**src/rtl/dac_pulse_seq_if.sv**
```systemverilog
// Command handshake between the pulse sequencer and the MCP4822 SPI driver.
interface dac_pulse_seq_if;
   logic        dac_start;
   logic [15:0] dac_data;
   logic        dac_done;

   modport master (output dac_start, output dac_data, input dac_done);
   modport slave  (input dac_start, input dac_data, output dac_done);
endinterface

```
**src/rtl/dac_pulse_seq.sv**
```systemverilog
// Pulse-train sequencer: emits amp/hold/base/hold MCP4822 command words N times,
// always finishing with a base write so the DAC rests at the base level.
module dac_pulse_seq #(
   parameter int HOLD_W = 16,
   parameter int CNT_W  = 16
) (
   input  logic              clk,
   input  logic              rst_n,
   input  logic              trig,
   input  logic              abort,
   input  logic              chan,
   input  logic              gain_1x,
   input  logic [11:0]       amp,
   input  logic [11:0]       base,
   input  logic [HOLD_W-1:0] t_high,
   input  logic [HOLD_W-1:0] t_low,
   input  logic [CNT_W-1:0]  n_pulse,
   output logic              busy,
   output logic              done,
   output logic              aborted,
   output logic [CNT_W-1:0]  pulse_idx,
   dac_pulse_seq_if.master   dac
);

   typedef enum logic [2:0] {
      S_IDLE    = 3'd0,
      S_WR_HI   = 3'd1,
      S_HOLD_HI = 3'd2,
      S_WR_LO   = 3'd3,
      S_HOLD_LO = 3'd4,
      S_FIN     = 3'd5
   } state_t;

   localparam logic [CNT_W-1:0]  IDX_ZERO  = {CNT_W{1'b0}};
   localparam logic [CNT_W-1:0]  IDX_ONE   = {{(CNT_W-1){1'b0}}, 1'b1};
   localparam logic [HOLD_W-1:0] HOLD_ZERO = {HOLD_W{1'b0}};
   localparam logic [HOLD_W-1:0] HOLD_ONE  = {{(HOLD_W-1){1'b0}}, 1'b1};

   function automatic logic [15:0] cmd_word(input logic ch, input logic g1, input logic [11:0] code);
      return {ch, 1'b0, g1, 1'b1, code};
   endfunction

   state_t            state_r, state_nx_s;
   logic              chan_r, gain_r, abort_r, pend_r;
   logic [11:0]       amp_r, base_r;
   logic [HOLD_W-1:0] t_high_r, t_low_r, hold_cnt_r, hold_val_s;
   logic [CNT_W-1:0]  n_pulse_r, pulse_idx_r;
   logic              busy_r, done_r, aborted_r, dac_start_r;
   logic [15:0]       dac_data_r, word_s;
   logic              trig_acc_s, issue_hi_s, issue_lo_s, inc_idx_s, hold_load_s;
   logic              wr_done_s, abort_s, busy_st_s, busy_nx_s, fin_s;

   assign wr_done_s = pend_r & dac.dac_done;
   assign abort_s   = abort_r | abort;
   assign busy_st_s = (state_r == S_WR_HI) || (state_r == S_HOLD_HI) ||
                      (state_r == S_WR_LO) || (state_r == S_HOLD_LO);
   assign busy_nx_s = (state_nx_s == S_WR_HI) || (state_nx_s == S_HOLD_HI) ||
                      (state_nx_s == S_WR_LO) || (state_nx_s == S_HOLD_LO);
   assign fin_s     = busy_st_s && (state_nx_s == S_FIN);

   // State register.
   always_ff @(posedge clk or negedge rst_n) begin
      if (!rst_n) begin
         state_r <= S_IDLE;
      end else begin
         state_r <= state_nx_s;
      end
   end

   // Next-state decode and per-cycle control strobes.
   always_comb begin
      state_nx_s  = state_r;
      trig_acc_s  = 1'b0;
      issue_hi_s  = 1'b0;
      issue_lo_s  = 1'b0;
      inc_idx_s   = 1'b0;
      hold_load_s = 1'b0;
      hold_val_s  = HOLD_ZERO;
      case (state_r)
         S_IDLE, S_FIN: begin
            if (trig) begin
               trig_acc_s = 1'b1;
               if (n_pulse != IDX_ZERO) begin
                  state_nx_s = S_WR_HI;
                  issue_hi_s = 1'b1;
               end else begin
                  state_nx_s = S_FIN;
               end
            end else begin
               state_nx_s = S_IDLE;
            end
         end
         S_WR_HI: begin
            if (wr_done_s) begin
               if (abort_s || (t_high_r == HOLD_ZERO)) begin
                  state_nx_s = S_WR_LO;
                  issue_lo_s = 1'b1;
               end else begin
                  state_nx_s  = S_HOLD_HI;
                  hold_load_s = 1'b1;
                  hold_val_s  = t_high_r - HOLD_ONE;
               end
            end else begin
               state_nx_s = S_WR_HI;
            end
         end
         S_HOLD_HI: begin
            if (abort_s || (hold_cnt_r == HOLD_ZERO)) begin
               state_nx_s = S_WR_LO;
               issue_lo_s = 1'b1;
            end else begin
               state_nx_s = S_HOLD_HI;
            end
         end
         S_WR_LO: begin
            if (wr_done_s) begin
               inc_idx_s = 1'b1;
               // Last pulse skips the trailing low hold.
               if (abort_s || ((pulse_idx_r + IDX_ONE) == n_pulse_r)) begin
                  state_nx_s = S_FIN;
               end else if (t_low_r == HOLD_ZERO) begin
                  state_nx_s = S_WR_HI;
                  issue_hi_s = 1'b1;
               end else begin
                  state_nx_s  = S_HOLD_LO;
                  hold_load_s = 1'b1;
                  hold_val_s  = t_low_r - HOLD_ONE;
               end
            end else begin
               state_nx_s = S_WR_LO;
            end
         end
         S_HOLD_LO: begin
            if (abort_s) begin
               state_nx_s = S_FIN;
            end else if (hold_cnt_r == HOLD_ZERO) begin
               state_nx_s = S_WR_HI;
               issue_hi_s = 1'b1;
            end else begin
               state_nx_s = S_HOLD_LO;
            end
         end
         default: begin
            state_nx_s = S_IDLE;
         end
      endcase
   end

   // Command word for the write being issued this cycle.
   always_comb begin
      word_s = dac_data_r;
      if (issue_lo_s) begin
         word_s = cmd_word(chan_r, gain_r, base_r);
      end else if (trig_acc_s) begin
         word_s = cmd_word(chan, gain_1x, amp);
      end else begin
         word_s = cmd_word(chan_r, gain_r, amp_r);
      end
   end

   // Config latch, counters, abort flag and registered outputs.
   always_ff @(posedge clk or negedge rst_n) begin
      if (!rst_n) begin
         chan_r      <= 1'b0;
         gain_r      <= 1'b0;
         amp_r       <= 12'h000;
         base_r      <= 12'h000;
         t_high_r    <= HOLD_ZERO;
         t_low_r     <= HOLD_ZERO;
         n_pulse_r   <= IDX_ZERO;
         abort_r     <= 1'b0;
         pend_r      <= 1'b0;
         hold_cnt_r  <= HOLD_ZERO;
         pulse_idx_r <= IDX_ZERO;
         busy_r      <= 1'b0;
         done_r      <= 1'b0;
         aborted_r   <= 1'b0;
         dac_start_r <= 1'b0;
         dac_data_r  <= 16'h0000;
      end else begin
         if (trig_acc_s) begin
            chan_r      <= chan;
            gain_r      <= gain_1x;
            amp_r       <= amp;
            base_r      <= base;
            t_high_r    <= t_high;
            t_low_r     <= t_low;
            n_pulse_r   <= n_pulse;
            abort_r     <= 1'b0;
            aborted_r   <= 1'b0;
            pulse_idx_r <= IDX_ZERO;
         end else begin
            if (abort && busy_st_s) begin
               abort_r <= 1'b1;
            end
            if (inc_idx_s) begin
               pulse_idx_r <= pulse_idx_r + IDX_ONE;
            end
            if (fin_s) begin
               aborted_r <= abort_s;
            end
         end

         if (hold_load_s) begin
            hold_cnt_r <= hold_val_s;
         end else if (((state_r == S_HOLD_HI) || (state_r == S_HOLD_LO)) && (hold_cnt_r != HOLD_ZERO)) begin
            hold_cnt_r <= hold_cnt_r - HOLD_ONE;
         end

         // A new write may be issued in the same cycle the previous one completes.
         if (issue_hi_s || issue_lo_s) begin
            dac_start_r <= 1'b1;
            dac_data_r  <= word_s;
            pend_r      <= 1'b1;
         end else begin
            dac_start_r <= 1'b0;
            if (wr_done_s) begin
               pend_r <= 1'b0;
            end
         end

         busy_r <= busy_nx_s;
         done_r <= (state_nx_s == S_FIN);
      end
   end

   assign busy          = busy_r;
   assign done          = done_r;
   assign aborted       = aborted_r;
   assign pulse_idx     = pulse_idx_r;
   assign dac.dac_start = dac_start_r;
   assign dac.dac_data  = dac_data_r;

endmodule

```
**src/flat_wrapper.sv**
```systemverilog
// flat-port wrapper written by rule: the top's interface ports become plain ports
module dac_pulse_seq_flat 
#(
   parameter int HOLD_W = 16,
   parameter int CNT_W  = 16
)
  (clk, rst_n, trig, abort, chan, gain_1x, amp, base, t_high, t_low, n_pulse, busy, done, aborted, pulse_idx, dac_dac_start, dac_dac_data, dac_dac_done);
  dac_pulse_seq_if dac_i ();
  input  logic clk;
  input  logic rst_n;
  input  logic trig;
  input  logic abort;
  input  logic chan;
  input  logic gain_1x;
  input  logic [11:0] amp;
  input  logic [11:0] base;
  input  logic [HOLD_W-1:0] t_high;
  input  logic [HOLD_W-1:0] t_low;
  input  logic [CNT_W-1:0] n_pulse;
  output logic busy;
  output logic done;
  output logic aborted;
  output logic [CNT_W-1:0] pulse_idx;
  output wire logic [$bits(dac_i.dac_start)-1:0] dac_dac_start;
  output wire logic [$bits(dac_i.dac_data)-1:0] dac_dac_data;
  input wire logic [$bits(dac_i.dac_done)-1:0] dac_dac_done;
  assign dac_dac_start = dac_i.dac_start;
  assign dac_dac_data = dac_i.dac_data;
  assign dac_i.dac_done = dac_dac_done;
  dac_pulse_seq #(.HOLD_W(HOLD_W), .CNT_W(CNT_W)) u_core (.clk(clk), .rst_n(rst_n), .trig(trig), .abort(abort), .chan(chan), .gain_1x(gain_1x), .amp(amp), .base(base), .t_high(t_high), .t_low(t_low), .n_pulse(n_pulse), .busy(busy), .done(done), .aborted(aborted), .pulse_idx(pulse_idx), .dac(dac_i));
endmodule
```
**config.mk**
```make
export PLATFORM = ihp-sg13g2
export DESIGN_NAME = dac_pulse_seq_flat
export DESIGN_NICKNAME = d
export VERILOG_FILES = /design/src/rtl/dac_pulse_seq_if.sv /design/src/rtl/dac_pulse_seq.sv /design/src/flat_wrapper.sv
export SDC_FILE = /design/constraint.sdc
export NUM_CORES = 1
export LEC_CHECK = 0
export ABC_AREA = 1
export BUFFER_PORTS_ARGS = -buffer_cell sg13g2_buf_2
export CAP_MARGIN = 30
export CORE_UTILIZATION = 55
export CTS_CLUSTER_DIAMETER = 120
export CTS_CLUSTER_SIZE = 8
export DETAILED_ROUTE_END_ITERATION = 10
export HOLD_SLACK_MARGIN = 0.03
export PLACE_DENSITY_LB_ADDON = 0.08
export SYNTH_ARGS = -nofsm -noshare
export SYNTH_HDL_FRONTEND = slang
export SYNTH_SLANG_ARGS = --single-unit
```
**constraint.sdc**
```tcl
create_clock -name clk -period 2.5 [get_ports clk]
set_input_delay 0.5 -clock clk [delete_from_list [all_inputs] [get_ports clk]]
set_output_delay 0.5 -clock clk [all_outputs]
set_load 0.01 [all_outputs]
```
---- Word level (Yosys, flattened, before mapping) ----
Cells that the tools add are included.
storage, ports and cells
  flip-flop bits (word level) ............. 131
  output and inout bits ................... 36
  word-level logic and storage cells ...... 112
cells by class
  add/subtract/negate cells ............... 4
  eq/ne operators ......................... 11
  mux-type cells .......................... 52
  bitwise operators ....................... 2
  reductions and logical operators ........ 26
operators with widths
  operator                 number
  $mux W16                 11
  $logic_not A16 Y1        3
  $sub A16 B1 Y16 const B  3
  $pmux W16 S2             1
  $reduce_bool A16 Y1      2
  $mux W1                  28
  $mux W3                  7
  $add A16 B1 Y16 const B  1
  $eq A16 B16 Y1           1
  $pmux W3 S5              1
  $eq A3 B2 Y1 const B     4
  $eq A3 B3 Y1 const B     4
  $logic_or A1 B1 Y1       11
  $reduce_bool A2 Y1       5
  $eq A3 B1 Y1 const B     2
  $pmux W1 S2              2
  $logic_and A1 B1 Y1      3
  $logic_not A3 Y1         1
  $pmux W1 S3              1
  $mux W2                  1
  $reduce_or A2 Y1         1
  $and A1 B1 Y1            1
  $or A1 B1 Y1             1

---- Depth between registers and ports, before layout ----
Gate-level depths: netlist of run 1.
  depth after elaboration ................. 10
  depth in mapped cells ................... 26
  mapped depth without buffers ............ 25

---- Worst setup path after synthesis of run 1 ----
No wires, ideal clock.
  path type ............................... register to register
  start ................................... register u_core.pulse_idx_r[0], in the netlist u_core.pulse_idx[0]
  end ..................................... register u_core.hold_cnt_r[6]
  arrival ................................. 2.151 ns
  setup slack ............................. 0.226 ns
  stages on the path, launching flop included .. 19
  period minus slack after synthesis ...... 2.274 ns
  cell sequence ........................... dfrbpq_1 buf_16 nand3_1 nor3_2 nand4_1 buf_4 nor3_2 nand3_1 nor3_2 xnor2_1 xor2_1 nand3_1 nand3_1 a21o_2 buf_8 nand2_2 buf_8 nor2_2 a21oi_2
between the ends
  longest elaborated chain between the ends .. 7
  elaborated cells between the ends (all ways) .. 11
  classes of those cells .................. add/sub: 1; eq/ne: 1; mux: 7; reduce/logical: 2
ends and longest elaborated chain
  what                                                   line                  text
  start: declaration                                     dac_pulse_seq.sv:47   logic [CNT_W-1:0] n_pulse_r, pulse_idx_r;
  start signal: assignment                               dac_pulse_seq.sv:197  pulse_idx_r <= pulse_idx_r + IDX_ONE;
  $add A16 B1 Y16 *                                      dac_pulse_seq.sv:119  if (abort_s || ((pulse_idx_r + IDX_ONE) == n_pulse_r)) begin
  $eq A16 B16 Y1 *                                       dac_pulse_seq.sv:119
  $logic_or A1 B1 Y1 *                                   dac_pulse_seq.sv:119
  $mux W16 / $mux W1 (equally long branches)             dac_pulse_seq.sv:119
  $mux W16 / $mux W1 (equally long branches)             dac_pulse_seq.sv:116  if (wr_done_s) begin
  $pmux W16 S2 / $pmux W1 S2 (equally long branches)     dac_pulse_seq.sv:79   case (state_r)
  $mux W16 / $reduce_bool A2 Y1 (equally long branches)  -
  end signal: assignment                                 dac_pulse_seq.sv:205  hold_cnt_r <= hold_val_s;
  end signal: assignment                                 dac_pulse_seq.sv:207  hold_cnt_r <= hold_cnt_r - HOLD_ONE;
  end: declaration                                       dac_pulse_seq.sv:46   logic [HOLD_W-1:0] t_high_r, t_low_r, hold_cnt_r, hold_val_s;
Every way passes the cells marked *; elsewhere a longest branch is shown, timed or not.
A chain may end at the register's enable or synchronous reset.

---- Final worst setup path of run 1 ----
  start ................................... register u_core.pulse_idx_r[1], in the netlist u_core.pulse_idx[1]
  end ..................................... register u_core.aborted_r, in the netlist u_core.aborted
between the ends
  longest elaborated chain between the ends .. 9
ends and longest elaborated chain
  what                            line                  text
  $add A16 B1 Y16                 dac_pulse_seq.sv:119
  $eq A16 B16 Y1                  dac_pulse_seq.sv:119
  $logic_or A1 B1 Y1              dac_pulse_seq.sv:119
  $mux W3                         dac_pulse_seq.sv:119
  $mux W3                         dac_pulse_seq.sv:116
  $pmux W3 S5                     dac_pulse_seq.sv:79
  named net u_core.state_nx_s[2]  dac_pulse_seq.sv:43   state_t state_r, state_nx_s;
  $eq A3 B3 Y1                    dac_pulse_seq.sv:59   assign fin_s = busy_st_s && (state_nx_s == S_FIN);
  $logic_and A1 B1 Y1             dac_pulse_seq.sv:59
  $reduce_bool A2 Y1 (no line)    -
  end signal: assignment          dac_pulse_seq.sv:200  aborted_r <= abort_s;
  end: declaration                dac_pulse_seq.sv:48   logic busy_r, done_r, aborted_r, dac_start_r;
The timed path passes the listed nets, and every way through them passes these cells.

==> results of run 1 <==
-- flip-flops by register name (all words and copies together), names as in the netlist, 3 cells and up --
| signal | count |
|---|---|
| u_core.n_pulse_r | 16 |
| u_core.t_high_r | 16 |
| u_core.base_r | 12 |
| u_core.t_low_r | 16 |
| u_core.pulse_idx | 16 |
| u_core.state_r | 3 |
| u_core.dac.dac_data | 15 |
| u_core.hold_cnt_r | 16 |
| u_core.amp_r | 12 |
-- logic make-up after synthesis --
family	after synthesis	synth area share
flops	130	0.516
simple gates	275	0.196
compound gates	119	0.0943
xor+xnor	47	0.0553
buf+inv	85	0.0599
mux	53	0.0780
other cells	1	0.000589
-- routing by layer --
layer / routed length (um) / share of wire / GRT usage / up-vias
Metal4: 630 / 0.027 / 0.000659 / 0
Metal2: 12600 / 0.54 / 0.230 / 2494
Metal3: 10100 / 0.43 / 0.147 / 95
Metal5: 0 / 0 / 0 / -
Metal1: - / - / - / 2927
-- final timing paths --
kind | from | to | cells after the start
max | u_core.pulse_idx[1] | u_core.aborted | 20
min | u_core.dac.dac_data[12] | u_core.dac.dac_data[12] | 1
max reg2reg | u_core.pulse_idx[1] | u_core.aborted | 20
min reg2reg | u_core.dac.dac_data[12] | u_core.dac.dac_data[12] | 1
min in group asynchronous | rst_n | u_core.dac.dac_start | 1
max in group asynchronous | rst_n | u_core.n_pulse_r[11] | 4
-- layout by cell type (no fill, tap or decap), types with 2 or more instances in the layout --
cell type  instances
buf_8             40
nor2_1            59
and2_1             5
dfrbpq_2           3
nor2b_2           10
xor2_1            20
a22oi_1           16
buf_1             84
dfrbpq_1         127
nand3_1           18
buf_2            128
nand4_1            5
nor4_1             4
xnor2_1           27
a21oi_2            8
o21ai_1           46
nand2_2           22
nor3_1             5
nor2b_1            6
buf_4              2
mux2_1            53
nand2b_2           8
nor3_2             6
nand3b_1           3
nand2_1           74
nand2b_1          17
nor2_2            32
inv_1             55
a21oi_1           47
buf_16            16
-- final cells by class --
cell class	instances	area, um2
multi-input cells	494	5310
repair buffers	221	1970
clock inverters	2	10.9
clock buffers	49	1500
flip-flops and latches	130	6370
fillers	1012	6510
tie cells	1	7.26
inverters	56	325
-- power breakdown --
group / switching, mW / internal, mW
combinational: 1.12 / 1.17
sequential: 0.370 / 4.01
clock: 0.758 / 1.89
-- repair_timing --
| action | CTS | global route |
|---|---|---|
| endpoints found under the hold margin | 0 | 0 |
| setup endpoints to repair | 10 | 35 |
| pin swaps | 0 | 24 |
| setup buffers | 0 | 37 |
| gates resized for setup | 3 | 48 |
-- worst reg2reg max path, delay by kind of cell, from the launching register on --
kind / cells / stage delay, ns
AO/OA/AOI/OAI: 1 / 0.19
XOR/XNOR: 1 / 0.07
buffers and inverters: 3 / 0.36
flip-flops: 1 / 0.21
AND/OR/NAND/NOR: 15 / 1.40
-- metrics by stage --
step                setup slack (ns)  std cells  instance area (um2)
floorplan                      0.226        710                12300
global placement              0.0895        865                13500
detailed placement           -0.0189        865                13500
CTS                          0.00776        916                15000
global route                 -0.0640        953                15500
finish                         0.159        953                15500
==> qor.txt, run 1 <==
Tmin final - 2.34 ns
Final Core Density - 0.704
Worst path bufs/invs - 3
Clock buffer depth - 3
Mean post-synth cell area - 17.4 um2
HP Class - flip-flop to flip-flop
Total CTS buffers - 49
Leakage - 532 nW
H-Tree Depth - 5
Post-synth top area share - 0.516
Gate Count Post-Synth - 710
CP Class - flip-flop to flip-flop
Top post-synthesis cells by area - dfrbpq_1 52%, mux2_1 7.8%, nand2_1 5.1%
Post-DP HPWL - 17700 um
Hold_buf cts - 0
Vias per cell - 5.79
Yosys warns - 1
WL/cell - 24.5 um
RSZ-0062 raised after global routing - true
Post-synth top flop - dfrbpq_1
Total track usage - 0.0922
Syn Std Cell Area - 12300 um2
Die area - 34100 um2
Total power - 9.31 mW
Power per cell area - 601 nW/um2
RePlAce Congestion - 0.535
Synth cell count leaders - 130 x dfrbpq_1, 86 x nand2_1, 71 x nor2_1, 53 x inv_1, 53 x mux2_1
Most frequent cell after synthesis - dfrbpq_1
Iteration-0 DRC Markers - 357
Status - complete, but fails checks
Skew final - 0.00779 ns
WHS - 0.279 ns
Critical Path AT - 2.59 ns
Critical Path Sink Type - flip-flop
Clock Sinks - 130
Vias - 5516
Final setup violation count - 0
First-pass GRT wire length - 36400 um
Gr ovfl total - 0
DRC violations left - 0
Initial Utilization - 0.560
Final Max Slew Viols - 0
Drt first pass iters - 4
Final Net Count - 1032
Failing checks - max-fanout violations
Initial antenna violation count - 0
Share of layout cells above drive strength 1 - 0.293
Largest net degree at the start of global routing - 17
Die W - 185 um
Peak supply drop - 8230 uV
Worst skew pair latency - 0.37 ns
I/O Pins - 115
Area delta synth->final - 25.7%
Hold violation count in the final report - 0
Worst-path fanout max - 5
CP most frequent cell - nand2_2
Max-Cap Viols - 0
Max incr delay on CP - 0.21 ns
PortBufs - 113
Root buffer cell - buf_8
Post-synth cell types - 36
CP required - 2.75 ns
Cell family with most CP delay - simple AND/OR/NAND/NOR gates
Inserted tap cell count - 0
Slowest-stage cell, CP - dfrbpq_2
Max-Slew Margin vs Limit - 0.890
R2R Setup Slk - 0.16 ns
Vert. Die Dim - 185 um
Setup_tns - 0 ns
Fmax - 427 MHz
Mapped Nets - 789
CP Cell Sequence - nand3_1, nor3_2, nand4_1, nor3_2, buf_2, nand4_1, buf_1, nand2_1, nand2_2, xnor2_1, nor2b_2, nand3_1, buf_2, nand2_2, nor2_2, o21ai_1, nand3_1, nand2_1, nand2_2, nand2_2
Number of global-route vias before repair - 5813
Worst-margin pin slew - 0.275 ns
CTS tree - built
# diodes - 0
Max-fanout violation count - 1
Antenna viol nets, final - 0
Area leader, netlist - dfrbpq_1
Worst-path clk slew - 0.03 ns
Final WL - 23300 um
Synth Register Bits - 130
Final period util - 0.936
Core Area - 22000 um2
CP startpoint kind - flip-flop
Seq/Total Area, Yosys - 0.516
Site Rows - 39
Note: power is estimated with default switching activity, not from simulation.
==> run 2: changes to the inputs <==
- ABC_AREA: 1 -> not set
==> qor.txt, run 2 <==
Status - complete, but fails checks
Failing checks - max-fanout violations
Total track usage - 0.101
Worst skew pair latency - 0.37 ns
Final period util - 0.916
Switch share - 0.255
Worst path bufs/invs - 2
Max-Cap Viols - 0
Worst-path clk slew - 0.02 ns
Max-Slew Margin vs Limit - 0.832
DRC violations left - 0
Max incr delay on CP - 0.31 ns
Clock Sinks - 130
Critical Path AT - 2.54 ns
Sequential power share - 0.464
Yosys warns - 1
Post-synth top area share - 0.467
Iteration-0 DRC Markers - 477
Setup_tns - 0 ns
Critical path capture point - u_core.dac.dac_data[10]
Share of layout cells above drive strength 1 - 0.190
Internal Power - 7.33 mW
Hold violation count in the final report - 0
Post-DP HPWL - 21300 um
Hold_buf cts - 0
Comb pwr share - 0.265
Post-synthesis compound-gate area fraction - 0.0919
Worst-path fanout max - 8
Final Max Slew Viols - 0
Seq/Total Area, Yosys - 0.467
Syn Std Cell Area - 13600 um2
Combinational family with the most area after synthesis - simple AND/OR/NAND/NOR gates
CP Launch Point - u_core.pulse_idx[2]
Post-synth top flop - dfrbpq_1
XOR/XNOR Fraction of Synth Area - 0.0373
Total power - 9.85 mW
Drt first pass iters - 4
H-Tree Depth - 5
R2R depth - 10
Slowest-stage cell, CP - nor4_2
Skew final - 0.00698 ns
# diodes - 0
Number of global-route vias before repair - 6489
Most frequent cell after synthesis - dfrbpq_1
First-pass GRT wire length - 43400 um
Post-synth cell types - 36
Worst-margin pin slew - 0.422 ns
Highest metal used - Metal5
Power per cell area - 616 nW/um2
Metal3 WL - 13000 um
Fmax - 437 MHz
Area leader, netlist - dfrbpq_1
CTS tree - built
Mapped Nets - 837
WHS - 0.291 ns
Die area - 37000 um2
HP Class - flip-flop to flip-flop
Post-synthesis mux area share - 0.135
Post CTS Setup Buffer Count - 0
Site Rows - 41
RePlAce Congestion - 0.545
Simple logic cell fraction of the synthesized area - 0.206
Vias - 6375
CP Cell Sequence - nand4_1, buf_1, nor4_2, mux4_1, and2_1, a21o_1, nand2_2, a21o_1, buf_1, mux2_1
Cell depth of the worst setup path - 10
Max-fanout violation count - 1
Metal2 wire length - 13800 um
Total CTS buffers - 49
Most frequent cells in the layout - 130 x dfrbpq_1, 117 x buf_2, 97 x mux2_1
Top post-synthesis cells by area - dfrbpq_1 47%, mux2_1 13%, nor4_1 3.5%
Vias per cell - 6.84
Synth Register Bits - 130
Peak supply drop - 13900 uV
Root buffer cell - buf_8
Largest net degree at the start of global routing - 17
Psw - 2.51 mW
RSZ-0062 raised after global routing - false
Core Area - 24300 um2
Final WL - 27700 um
Gr ovfl total - 0
Synth cell count leaders - 130 x dfrbpq_1, 97 x mux2_1, 44 x nor4_1, 42 x o21ai_1, 41 x nor2_1
Critical Path Sink Type - flip-flop
Routed wl Metal4 - 897 um
PortBufs - 113
R2R Setup Slk - 0.21 ns
Initial Utilization - 0.560
Mean post-synth cell area - 18.0 um2
Final setup violation count - 0
Tmin final - 2.29 ns
# resized after CTS - 0
Die W - 192 um
Cell family with most CP delay - simple AND/OR/NAND/NOR gates
Vert. Die Dim - 192 um
Clock buffer depth - 3
WL/cell - 29.7 um
Antenna viol nets, final - 0
Final Net Count - 1011
Area delta synth->final - 17.2%
Clock share of power - 0.270
Worst r2r dst - u_core.dac.dac_data[10]
Initial antenna violation count - 0
CP required - 2.75 ns
CP Class - flip-flop to flip-flop
CP startpoint kind - flip-flop
Inserted tap cell count - 0
Commonest non-fill, non-tap cell in the layout - dfrbpq_1
I/O Pins - 115
Gate Count Post-Synth - 758
Fill count - 1202
R2R Path Start - u_core.pulse_idx[2]
Leakage - 632 nW
-- run 2: cell type report --
| class | count | area, um2 | share of cell area |
|---|---|---|---|
| Timing Repair Buffer | 191 | 1610 | 0.101 |
| Inverter | 15 | 81.6 | 0.00511 |
| Clock buffer | 49 | 1500 | 0.0942 |
| Sequential cell | 130 | 6370 | 0.399 |
| Multi-Input combinational cell | 544 | 6400 | 0.400 |
| Clock inverter | 2 | 10.9 | 0.000681 |
| Tie cell | 1 | 7.26 | 0.000454 |
-- run 2: cell families after synthesis --
group	Yosys count
AO/OA/AOI/OAI	114
XOR/XNOR	35
buffers and inverters	83
flip-flops	130
multiplexers	99
other	1
AND/OR/NAND/NOR	296
-- run 2: worst min path at each step --
stage,start,end,slack (ns),cells past startpoint
6_report,u_core.abort_r,u_core.abort_r,0.29,2
5_1_grt,base[4],u_core.base_r[4],0.30,2
4_1_cts,t_low[9],u_core.t_low_r[9],0.28,3
3_5_place_dp,u_core.abort_r,u_core.abort_r,0.29,2
3_3_place_gp,u_core.abort_r,u_core.abort_r,0.29,2
2_1_floorplan,u_core.abort_r,u_core.abort_r,0.27,2
-- run 2: per-stage QoR --
stage / worst slack, ns / utilization / instances / instance area [um2]
final: 0.210 / 0.657 / 932 / 16000
after detailed placement: 0.196 / 0.594 / 879 / 14400
after floorplan: 0.703 / - / 758 / 13600
after global placement: 0.297 / 0.594 / 879 / 14400
after CTS: 0.143 / 0.656 / 930 / 16000
after global routing: 0.0569 / 0.657 / 932 / 16000
-- run 2: power by group through the flow --
stage               clock network, mW  registers (mW)  logic [mW]
finish                           2.66            4.57        2.61
global route                     2.79            4.66        2.87
CTS                              2.68            4.58        2.60
detailed placement                  0            4.59        2.58
global placement                    0            4.56        2.50
floorplan                           0            4.40        2.11
-- run 2: metal layers --
layer,global-route usage,up-vias
Metal1,-,3195
Metal2,0.243,2966
Metal3,0.167,212
Metal4,0.00157,2
Metal5,0,-
-- run 2: worst min-delay path, cell delays in order (launching register included) --
cell and delay [ns]:
dfrbpq_1 0.18, a21oi_1 0.05, nor2_1 0.03
==> run 3: changes to the inputs <==
- CORE_ASPECT_RATIO: not set -> 0.8
- CORE_MARGIN: not set -> 24
- CORE_UTILIZATION: 55 -> 50
==> qor.txt, run 3 (synthesis gave the netlist of run 2 again) <==
CP startpoint kind - flip-flop
Final period util - 0.860
Fmax - 465 MHz
Failing checks - max-fanout violations
Drt first pass iters - 5
H-Tree Depth - 5
Skew final - 0.00515 ns
Clock buffer depth - 3
Vert. Die Dim - 196 um
Leakage - 762 nW
Post CTS Setup Buffer Count - 0
RSZ-0062 raised after global routing - false
Inserted tap cell count - 0
Gr ovfl total - 0
Worst skew pair latency - 0.37 ns
Final Net Count - 1023
Hold_buf cts - 0
HP Class - primary input to flip-flop
First-pass GRT wire length - 45300 um
Status - complete, but fails checks
Critical Path AT - 2.40 ns
DRC violations left - 0
Initial Utilization - 0.515
Commonest non-fill, non-tap cell in the layout - dfrbpq_1
Clock Sinks - 130
Max-fanout violation count - 1
WL/cell - 30.8 um
I/O Pins - 115
Worst-path clk slew - 0.02 ns
Antenna viol nets, final - 0
Layout Cells excl Fill - 944
RePlAce Congestion - 0.533
Largest net degree at the start of global routing - 17
PortBufs - 113
Worst-margin pin slew - 0.558 ns
Total CTS buffers - 49
Hold violation count in the final report - 0
Root buffer cell - buf_8
Die area - 45500 um2
Share of layout cells above drive strength 1 - 0.185
Psw - 2.51 mW
Peak supply drop - 6970 uV
Final WL - 29100 um
Final Max Slew Viols - 0
Site Rows - 38
Power per cell area - 614 nW/um2
Core Area - 26500 um2
Critical Path Sink Type - flip-flop
Iteration-0 DRC Markers - 348
Total power - 9.86 mW
# diodes - 0
Area delta synth->final - 17.9%
Initial antenna violation count - 0
Max-Cap Viols - 0
Placed cells - 887
# resized after CTS - 0
Internal Power - 7.35 mW
Max-Slew Margin vs Limit - 0.777
Total track usage - 0.0852
Tmin final - 2.15 ns
Setup_tns - 0 ns
Vias per cell - 6.71
Sequential power share - 0.463
Die W - 233 um
CTS tree - built
CP Class - flip-flop to flip-flop
Most frequent cells in the layout - 130 x dfrbpq_1, 115 x buf_2, 97 x mux2_1
Post-DP HPWL - 22600 um
Worst-path fanout max - 7
Number of global-route vias before repair - 6606
CP required - 2.75 ns
Final setup violation count - 0
Switch share - 0.255
Clock share of power - 0.270
Comb pwr share - 0.267
Vias - 6333
run 3: cell types whose count changed in the layout (fill, tap and decap cells not counted):
cell	previous run	this run
buf_1	73	87
buf_2	117	115
run 3: worst paths after layout:
| path | from | end | slack [ns] | depth (start not counted) |
|---|---|---|---|---|
| hold reg to reg | u_core.abort_r | u_core.abort_r | 0.31 | 2 |
| min in group asynchronous | rst_n | u_core.base_r[10] | 0.42 | 1 |
| max in group asynchronous | rst_n | u_core.dac.dac_data[4] | 1.39 | 4 |
| setup / recovery | u_core.t_high_r[4] | u_core.dac.dac_data[8] | 0.35 | 9 |
| setup reg to reg | u_core.t_high_r[4] | u_core.dac.dac_data[8] | 0.35 | 9 |
| hold / removal | t_low[0] | u_core.t_low_r[0] | 0.30 | 3 |
run 3: per-layer routing:
metal,wire [um],track usage,up-vias
Metal5,49,0,-
Metal4,903,0.00114,3
Metal3,14500,0.155,169
Metal2,13600,0.188,2951
Metal1,-,-,3210
run 3: through the flow:
| step | setup slack [ns] | util | hold WS [ns] | instance area [um2] |
|---|---|---|---|---|
| floorplan | 0.703 | - | 0.271 | 13600 |
| global placement | 0.274 | 0.547 | 0.286 | 14500 |
| detailed placement | 0.186 | 0.547 | 0.306 | 14500 |
| CTS | 0.181 | 0.605 | 0.280 | 16000 |
| global route | 0.142 | 0.607 | 0.271 | 16100 |
| finish | 0.351 | 0.607 | 0.300 | 16100 |
run 3: power by group through the flow:
stage	Combinational, mW	Clock [mW]	Sequential [mW]
2_1_floorplan	2.11	0	4.40
3_3_place_gp	2.57	0	4.55
3_5_place_dp	2.61	0	4.59
4_1_cts	2.64	2.69	4.57
5_1_grt	2.91	2.81	4.65
6_report	2.63	2.67	4.56
run 3: layout make-up:
cell class	count	area [um2]
flip-flops and latches	130	6370
inverters	15	81.6
clock inverters	2	10.9
repair buffers	203	1690
fillers	1357	10400
tie cells	1	7.26
multi-input cells	544	6400
clock buffers	49	1500
run 3: critical path, cell delays in order, from the launching register on:
cell and delay (ns):
dfrbpq_1 0.21, nor3_1 0.26, nand4_1 0.29, nor4_2 0.26, o21ai_1 0.12, a21oi_2 0.08, buf_1 0.21, buf_1 0.25
mux2_1 0.21, mux2_1 0.12
